<file path="config.mk">
export PLATFORM = ihp-sg13g2
export DESIGN_NAME = acc_block
export DESIGN_NICKNAME = d
export VERILOG_FILES = /design/src/rtl/acc_pkg.sv /design/src/rtl/addsub_sat.sv /design/src/rtl/acc_block.sv
export SDC_FILE = /design/constraint.sdc
export NUM_CORES = 1
export LEC_CHECK = 0
export BUFFER_PORTS_ARGS = -buffer_cell sg13g2_buf_2
export CORE_ASPECT_RATIO = 0.6
export CORE_MARGIN = 24
export CORE_UTILIZATION = 35
export CTS_CLUSTER_DIAMETER = 40
export DETAILED_ROUTE_END_ITERATION = 7
export PLACE_DENSITY = 0.49
export SLEW_MARGIN = 20
export SYNTH_ARGS = -nofsm -noshare
export SYNTH_HDL_FRONTEND = slang
export SYNTH_SLANG_ARGS = --single-unit
</file>
<file path="constraint.sdc">
create_clock -name clk -period 4 [get_ports clk]
set_input_delay 0.4 -clock clk [delete_from_list [all_inputs] [get_ports clk]]
set_output_delay 0.4 -clock clk [all_outputs]
set_load 0.01 [all_outputs]
</file>
<file path="src/rtl/acc_pkg.sv">
// Shared definitions for the block accumulator: the per-sample operation
// encoding and the width helper for the sample counter.
package acc_pkg;

    typedef enum logic [1:0] {
        MODE_LOAD = 2'd0,
        MODE_ADD  = 2'd1,
        MODE_SUB  = 2'd2
    } mode_e;

    // Counter width is max(1, clog2(depth)) so a single-sample block still has a port bit.
    function automatic int cnt_w(input int depth);
        return (depth <= 2) ? 1 : $clog2(depth);
    endfunction

endpackage

</file>
<file path="src/rtl/addsub_sat.sv">
// Combinational load/add/subtract datapath with optional unsigned saturation.
// o_flag reports carry-out on add and borrow on subtract; it is never set on load.
module addsub_sat
    import acc_pkg::*;
#(
    parameter int WIDTH = 8,
    parameter int SAT   = 0
) (
    input  logic [WIDTH-1:0] i_a,
    input  logic [WIDTH-1:0] i_b,
    input  mode_e            i_mode,
    output logic [WIDTH-1:0] o_result,
    output logic             o_flag
);

    logic [WIDTH:0] w_sum;
    logic [WIDTH:0] w_diff;

    assign w_sum  = {1'b0, i_a} + {1'b0, i_b};
    assign w_diff = {1'b0, i_a} - {1'b0, i_b};

    always_comb begin
        // NOTE: both outputs get a default first so no path through the case can infer a latch.
        o_result = i_b;
        o_flag   = 1'b0;
        unique case (i_mode)
            MODE_ADD: begin
                o_flag   = w_sum[WIDTH];
                o_result = (SAT != 0 && w_sum[WIDTH]) ? {WIDTH{1'b1}} : w_sum[WIDTH-1:0];
            end
            MODE_SUB: begin
                o_flag   = w_diff[WIDTH];
                o_result = (SAT != 0 && w_diff[WIDTH]) ? {WIDTH{1'b0}} : w_diff[WIDTH-1:0];
            end
            default: begin
                o_result = i_b;
                o_flag   = 1'b0;
            end
        endcase
    end

endmodule

</file>
<file path="src/rtl/acc_block.sv">
// Block accumulator: sums DEPTH enabled samples per block and pulses q_valid
// with the result; acc=0 turns it into a plain enabled load register.
module acc_block
    import acc_pkg::*;
#(
    parameter int WIDTH = 8,
    parameter int DEPTH = 4,
    parameter int SAT   = 0
) (
    input  logic                       clk,
    input  logic                       rst,
    input  logic                       en,
    input  logic                       acc,
    input  logic                       sub,
    input  logic [WIDTH-1:0]           d,
    output logic [WIDTH-1:0]           q,
    output logic                       q_valid,
    output logic                       ovf,
    output logic [cnt_w(DEPTH)-1:0]    cnt
);

    localparam int CW = cnt_w(DEPTH);

    logic [WIDTH-1:0] r_q;
    logic             r_q_valid;
    logic             r_ovf;
    logic [CW-1:0]    r_cnt;

    logic             w_first;
    logic             w_last;
    mode_e            w_mode;
    logic [WIDTH-1:0] w_result;
    logic             w_flag;

    // A sample at cnt==0 opens a new block, so it loads instead of combining.
    assign w_first = (r_cnt == '0);
    assign w_last  = (r_cnt == CW'(DEPTH - 1));
    assign w_mode  = (!acc || w_first) ? MODE_LOAD : (sub ? MODE_SUB : MODE_ADD);

    addsub_sat #(
        .WIDTH (WIDTH),
        .SAT   (SAT)
    ) u_addsub (
        .i_a      (r_q),
        .i_b      (d),
        .i_mode   (w_mode),
        .o_result (w_result),
        .o_flag   (w_flag)
    );

    // NOTE: state is updated with non-blocking assignments so every register sees pre-edge values.
    always_ff @(posedge clk) begin
        if (rst) begin
            r_q       <= '0;
            r_q_valid <= 1'b0;
            r_ovf     <= 1'b0;
            r_cnt     <= '0;
        end else begin
            r_q_valid <= 1'b0;
            if (en) begin
                r_q <= w_result;
                if (!acc) begin
                    r_cnt <= '0;
                    r_ovf <= 1'b0;
                end else begin
                    r_ovf <= w_first ? 1'b0 : (r_ovf | w_flag);
                    if (w_last) begin
                        r_cnt     <= '0;
                        r_q_valid <= 1'b1;
                    end else begin
                        r_cnt <= r_cnt + 1'b1;
                    end
                end
            end
        end
    end

    assign q       = r_q;
    assign q_valid = r_q_valid;
    assign ovf     = r_ovf;
    assign cnt     = r_cnt;

endmodule

</file>
==> results of run 1 <==
==> cells by family after synthesis <==
| logic type | synth area share, % |
|---|---|
| simple gates | 34.39 |
| compound gates | 22.91 |
| buf+inv | 15.13 |
| flops | 20.87 |
| mux | 3.864 |
| xor+xnor | 2.576 |
| other cells | 0.2576 |
==> layer usage <==
metal	up-vias	wire, um	GRT usage (%)
Metal1	860	-	-
Metal2	722	2926	9.047
Metal3	20	3130	8.040
Metal4	5	32	0
Metal5	-	26	0
==> report_power, final <==
group          total [W]  internal [W]  switching (W)
Sequential      0.000177      0.000171     0.00000634
Combinational   0.000107     0.0000463      0.0000606
Clock          0.0000566     0.0000277      0.0000286
==> final cells by class <==
class	instances	area, sq um	area share (%)
Sequential cell	12	587.9	19.90
Inverter	15	83.46	2.826
Multi-Input combinational cell	181	1796	60.81
Tie cell	12	87.09	2.948
Clock buffer	3	43.55	1.474
Timing Repair Buffer	43	355.6	12.04
==> state kept, by name, summed over array words and instances, names as in the netlist <==
signal,count
ovf,1
cnt,2
q_valid,1
q,8
==> layout by cell type (no fill, tap or decap), drive strengths merged <==
cell type and instances:
buf 46, nor4 5, nor2b 13, o21ai 22, nand3 7, a21oi 22, or3 4, and2 6
xor2 3, nand2 19, nand2b 11, a22oi 9, dfrbpq 12, tiehi 12, a21o 1, mux2 6
xnor2 2, nand3b 5, and3 2, or2 3, nor3 7, nand4 1, a221oi 9, nor2 24
inv 15
==> worst max-delay path, delay by kind of cell <==
family	cells	cell delay, ns
AOI/OAI and AO/OA	4	0.54
and+or+nand+nor	2	0.34
buffers and inverters	2	0.20
muxes	1	0.19
==> metrics by stage <==
stage	utilization, %	hold slack [ns]	cell area, sq um	total power [W]
after floorplan	-	0.3186	2898	0.0002676
after global placement	39.15	0.3110	2910	0.0002871
after detailed placement	39.15	0.3102	2910	0.0002855
after CTS	39.74	0.3247	2954	0.0003443
after global routing	39.74	0.3512	2954	0.0003612
final	39.74	0.3176	2954	0.0003408
==> how the worst min path moves through the flow <==
| stage | from | to | slack, ns | depth (start not counted) |
|---|---|---|---|---|
| after floorplan | ovf | ovf | 0.32 | 2 |
| after global placement | q[0] | q[0] | 0.31 | 2 |
| after detailed placement | q[0] | q[0] | 0.31 | 2 |
| after CTS | q[0] | q[0] | 0.32 | 2 |
| after global routing | ovf | ovf | 0.35 | 2 |
| final | q[0] | q[0] | 0.32 | 2 |
==> run metrics, run 1 <==
number of synthesized register bits=12; proportion of layout cells with a drive suffix above 1=roughly 13%; CTS max path bufs=2; drt wl/cell=around 23 um; final worst slack=about 2.4 ns; cells after synthesis=~230; final hold viol count=0; Post-DRT Antenna Nets=0; vias=about 1600; Slew HR=between 80 and 90%; area share of the largest cell type after synthesis=a little over a fifth; Avg Cell Area, Syn=about 13 sq um; clk_skew=between 0.006 and 0.007 ns; CP peak stage delay=~0.29 ns; hold_buf cts=0; fin nets=281; Synth warnings=1; Critical Path, Cell by Cell=buf_2, buf_1, a221oi_1, or3_1, a22oi_1, nor3_2, mux2_1, a22oi_1, a21oi_1; max-fanout violation count=0; worst-path fanout max=8; Startpoint Class=input pin; post_cts resized=0; CTS tree=done; Initial Util=between 30% and 40%; vias in the first global route=1614; clock sinks=12; Fillers=around 500; Reg2Reg Setup Slack=approximately 2.4 ns; Clk Latency, worst-skew pair=between 0.15 and 0.2 ns; CTS Buf Count=3; Crit path required time=slightly above 4 ns; Mapped Area=approximately 0.0028 sq mm; register area share after synthesis=between 20% and 30%; area delta synth->final=4.829%; GRT Overall Usage=approximately 4.3%; largest net degree at the start of global routing=9; Total Wirelength=a little over 6 mm; I/O pin total=25; Power Dens Cells=115.4 mW/mm^2; most common cell in the netlist=nor2_1; DP Worst Slack=2.199 ns; Leakage=between 200 and 300 nW; CTS clk-pin slew, worst paths=around 0.050 ns; Worst Reg-to-Reg Cells=9; initial antenna violation count=0; Pre-Repair DR Iteration Count=4; RR Endpoint=q[5]; Remaining DRCs=0; CORE AREA=about 0.0074 sq mm; crit share post-route=between 40 and 50%; CP Capture Point=q[5]; Die X=163.8 um; fmax=0.6184 GHz; slowest CP cell=a221oi_1; post-synth cell types=33; Area contributors post-synth=dfrbpq_1 21%, o21ai_1 7.1%, a21oi_1 6.8%, nor2_1 5.9%, buf_8 5.9%; Post-synth top cells=23 x nor2_1, 22 x o21ai_1, 21 x a21oi_1, 19 x nand2_1, 14 x inv_1; setup TNS=0 ns; critical path class=input pin to register; # Post-CTS Setup Buffers=0; run status=complete, no violations; total grt overflow=0; crit path DAT=1.68 ns; Pins Over Slew Limit=0; die height=117.5 um; Root Driver=buf_4; Iteration-0 DRC Markers=between 60 and 70; Worst path most repeated cell=a22oi_1; global-route wire length before repair=9.662 mm; Max VDD drop=around 1100 uV; Worst Hold Class=register to register; non-filler cells, final=around 270; routed vias/inst=6.041; Post-synth top flop=dfrbpq_1; Worst-Margin Slew=approximately 0.33 ns; Synth area leader=dfrbpq_1; Post-DP HPWL=slightly below 5 mm; die area=~0.019 sq mm; Max Cap Viol=0; H-Tree Depth=1; placed cell count=around 260; final RePlAce weighted congestion=roughly 0.46; unrepaired setup endpoints after global routing=false; site row count=17; Setup Viol. Count Final=0; Worst Setup SP=d[2]; RR Startpoint=q[2]; # port buffers=24; minimum clock period=about 1.6 ns; # Taps=0; crit path capture type=register; # diodes=0
No activity file was read; power rests on OpenSTA's default activity.
==> run 2: changes to the inputs <==
--- a/config.mk
+++ b/config.mk
@@ -5,13 +5,13 @@
 export SDC_FILE = /design/constraint.sdc
 export NUM_CORES = 1
 export LEC_CHECK = 0
+export ABC_AREA = 1
 export BUFFER_PORTS_ARGS = -buffer_cell sg13g2_buf_2
-export CORE_ASPECT_RATIO = 0.6
 export CORE_MARGIN = 24
 export CORE_UTILIZATION = 35
 export CTS_CLUSTER_DIAMETER = 40
 export DETAILED_ROUTE_END_ITERATION = 7
-export PLACE_DENSITY = 0.49
+export PLACE_DENSITY = 0.53
 export SLEW_MARGIN = 20
 export SYNTH_ARGS = -nofsm -noshare
 export SYNTH_HDL_FRONTEND = slang
==> constraint.sdc (replaced) <==
create_clock -name clk -period 1.35 [get_ports clk]
set_input_delay 0.135 -clock clk [delete_from_list [all_inputs] [get_ports clk]]
set_output_delay 0.135 -clock clk [all_outputs]
set_load 0.01 [all_outputs]
==> run 2 against run 1 <==
  * The run now ends with negative setup slack unresolved
  * Largest power group unchanged
  * Clock skew shrank 0.0029 ns
  * Cell count down 13%
  * Hold slack worse by 0.21 ns
  * Critical endpoint is now ovf
  * Register-to-register slack got worse by 2.4 ns
  * Highest routed layer is now Metal4
==> run metrics, run 2 <==
slowest CP cell=dfrbpq_2; unrepaired setup endpoints after global routing=true; largest net degree at the start of global routing=9; proportion of layout cells with a drive suffix above 1=between 20% and 30%; max reg flops=8; fin nets=between 200 and 250; Post-synth top flop=dfrbpq_1; RR Startpoint=q[1]; Power Dens Cells=around 370 mW/mm^2; vias in the first global route=between 1000 and 1500; dpl cell area=~0.0023 sq mm; cells after synthesis=about 160; crit path DAT=about 1.5 ns; initial antenna violation count=0; Top delay family on crit path=simple AND/OR/NAND/NOR gates; post-synth cell types=22; # diodes=0; # Taps=0; Post-synth top cells=29 x nand2_2, 24 x nand2_1, 19 x inv_1, 17 x o21ai_1; worst-path fanout max=4; Worst path most repeated cell=nand2_2; RR Endpoint=ovf; Worst Reg-to-Reg Cells=19; Worst Hold Class=input pin to register; Worst-Margin Slew=approximately 0.38 ns; CTS tree=done; CTS clk-pin slew, worst paths=roughly 0.050 ns; most frequent cells in the layout=31 x nand2_2, 29 x buf_1, 25 x buf_2; failing checks=negative setup slack; Iteration-0 DRC Markers=70; Critical Path, Cell by Cell=buf_8, nor2_2, o21ai_1, nand2_2, nand2_2, nand2_2, nand2_2, nand2_2, nand2_2, nand2_2, nand2_2, nand2_2, nand2_2, nand2_2, nand2_2, nand2_2, nand2_2, nand2_2, a21oi_2; run status=complete, but fails checks; Slew HR=between 80% and 90%; Pre-Repair DR Iteration Count=4; Post-DP HPWL=3.484 mm; H-Tree Depth=1; GRT Overall Usage=between 4 and 5%; Remaining DRCs=0; Fillers=352; Setup Viol. Count Final=1; Reg power frac=55.5%; sw frac=about a quarter; area of the multi-input gates=~0.0012 sq mm; Die X=around 120 um; Crit path required time=~1.4 ns; Max Cap Viol=0; Mapped Area=0.001970 sq mm; Pwr Total=0.0009325 W; vias=approximately 1100; Max VDD drop=roughly 2800 uV; clock power share=around 18%; register area share after synthesis=29.84%; most common cell after layout, fill and taps aside=nand2_2; area delta synth->final=28.45%; clk_skew=between 0.003 and 0.004 ns; # port buffers=24; Worst Hold Depth=2; Reg2Reg Setup Slack=-0.04 ns; number of synthesized register bits=12; die area=~0.015 sq mm; CP peak stage delay=0.22 ns; clock sinks=12; critical path class=register to register; crit share post-route=103.2%; max-fanout violation count=0; Final Cell Area=around 0.0025 sq mm; global-route wire length before repair=between 7 and 8 mm; buffers and inverters on the worst path=1; non-filler cells, final=231; Total Wirelength=approximately 4.5 mm; crit path capture type=register; final RePlAce weighted congestion=about 0.49; Worst Hold End=cnt[1]; most common cell in the netlist=nand2_2; Avg Cell Area, Syn=12.01 sq um; Pins Over Slew Limit=0; Area contributors post-synth=dfrbpq_1 30%, nand2_2 16%, nand2_1 8.8%, o21ai_1 7.8%, a21oi_1 6.4%; routed vias/inst=4.965; Synth warnings=1; final hold viol count=0; Initial Util=a little over a third; Leakage=186.6 nW; I/O pin total=25; Combinational Power Share=about 27%; area share of the largest cell type after synthesis=approximately 30%; NetSw=0.0002388 W; site row count=19; Synth area leader=dfrbpq_1; Startpoint Class=register; CORE AREA=between 0.005 and 0.006 sq mm; DP Worst Slack=-0.01085 ns; register area=between 500 and 600 sq um; Clk Latency, worst-skew pair=0.17 ns; CTS max path bufs=2; Worst Setup SP=q[1]; drt wl/cell=slightly below 20 um; hold path start=rst; final worst slack=-0.04374 ns; Root Driver=buf_4; CTS Buf Count=3; Internal=0.0006935 W; total grt overflow=0; minimum clock period=1.394 ns; Post-DRT Antenna Nets=0; fmax=just over 0.7 GHz; worst hold slack=roughly 0.11 ns; hold_buf cts=0; placed cell count=208; die height=between 100 and 150 um
-- run 2: cell types whose count changed in the layout (fill, tap and decap cells not counted), moves of 9 or more --
cell and change:
nor2b_1 -10, buf_1 +10, nor2_1 -10, nand2_2 +31
a221oi_1 -9
-- run 2: kinds of logic (layout without fill, tap and decap cells) --
logic type	Yosys count	count (layout)	synth area share, %
AOI/OAI and AO/OA	35	35	16.85
xor gates and xnor gates	9	9	6.630
buffers and inverters	22	78	7.551
DFF	12	12	29.84
other	1	12	0.3683
and+or+nand+nor	85	85	38.77
-- run 2: final cells by class --
class,count,share of cell area [%]
Clock buffer,3,1.720
Sequential cell,12,23.37
Timing Repair Buffer,55,18.21
Multi-Input combinational cell,129,48.89
Tie cell,12,3.441
Inverter,20,4.373
-- run 2: metal layers --
layer | wire length, um | track usage [%] | vias to the layer above | part of all wire [%]
Metal3 | 1890 | 6.452 | 12 | 42
Metal5 | 0 | 0 | - | 0
Metal4 | 42 | 0 | 0 | 0.93
Metal1 | - | - | 654 | -
Metal2 | 2578 | 10.71 | 481 | 57
-- run 2: worst max-delay path by stage --
stage | depth (start not counted) | slack (ns) | to
global placement | 19 | 0.02 | ovf
CTS | 17 | 0.003 | ovf
global route | 19 | -0.14 | ovf
detailed placement | 19 | -0.01 | q[7]
finish | 19 | -0.04 | ovf
floorplan | 18 | 0.04 | q[7]
-- run 2: what timing repair did --
item                                    in CTS  in global routing
pin swaps                                    4                  8
gates resized for setup                      3                  4
endpoints found under the setup margin       2                  5
setup buffers                               12                 10
-- run 2: worst register-to-register path: cells and delay by family (launching register included) --
family / cells / stage delay [ns]
simple gates: 16 / 0.76
flops: 1 / 0.22
compound gates: 2 / 0.21
buf+inv: 1 / 0.08
-- run 2: power groups by stage --
| stage | sequential [W] | clock, W | combinational (W) |
|---|---|---|---|
| 4_1_cts | 0.000517 | 0.000171 | 0.000235 |
| 6_report | 0.000517 | 0.000164 | 0.000252 |
| 2_1_floorplan | 0.000526 | 0 | 0.000143 |
| 5_1_grt | 0.000519 | 0.000186 | 0.000284 |
| 3_5_place_dp | 0.000523 | 0 | 0.000217 |
| 3_3_place_gp | 0.000522 | 0 | 0.000213 |
-- run 2: per-stage QoR --
step | utilization, % | setup TNS [ns]
2_1_floorplan | - | 0
3_3_place_gp | 42.95 | 0
3_5_place_dp | 42.95 | -0.02115
4_1_cts | 45.51 | 0
5_1_grt | 47.06 | -0.4116
6_report | 47.06 | -0.04374
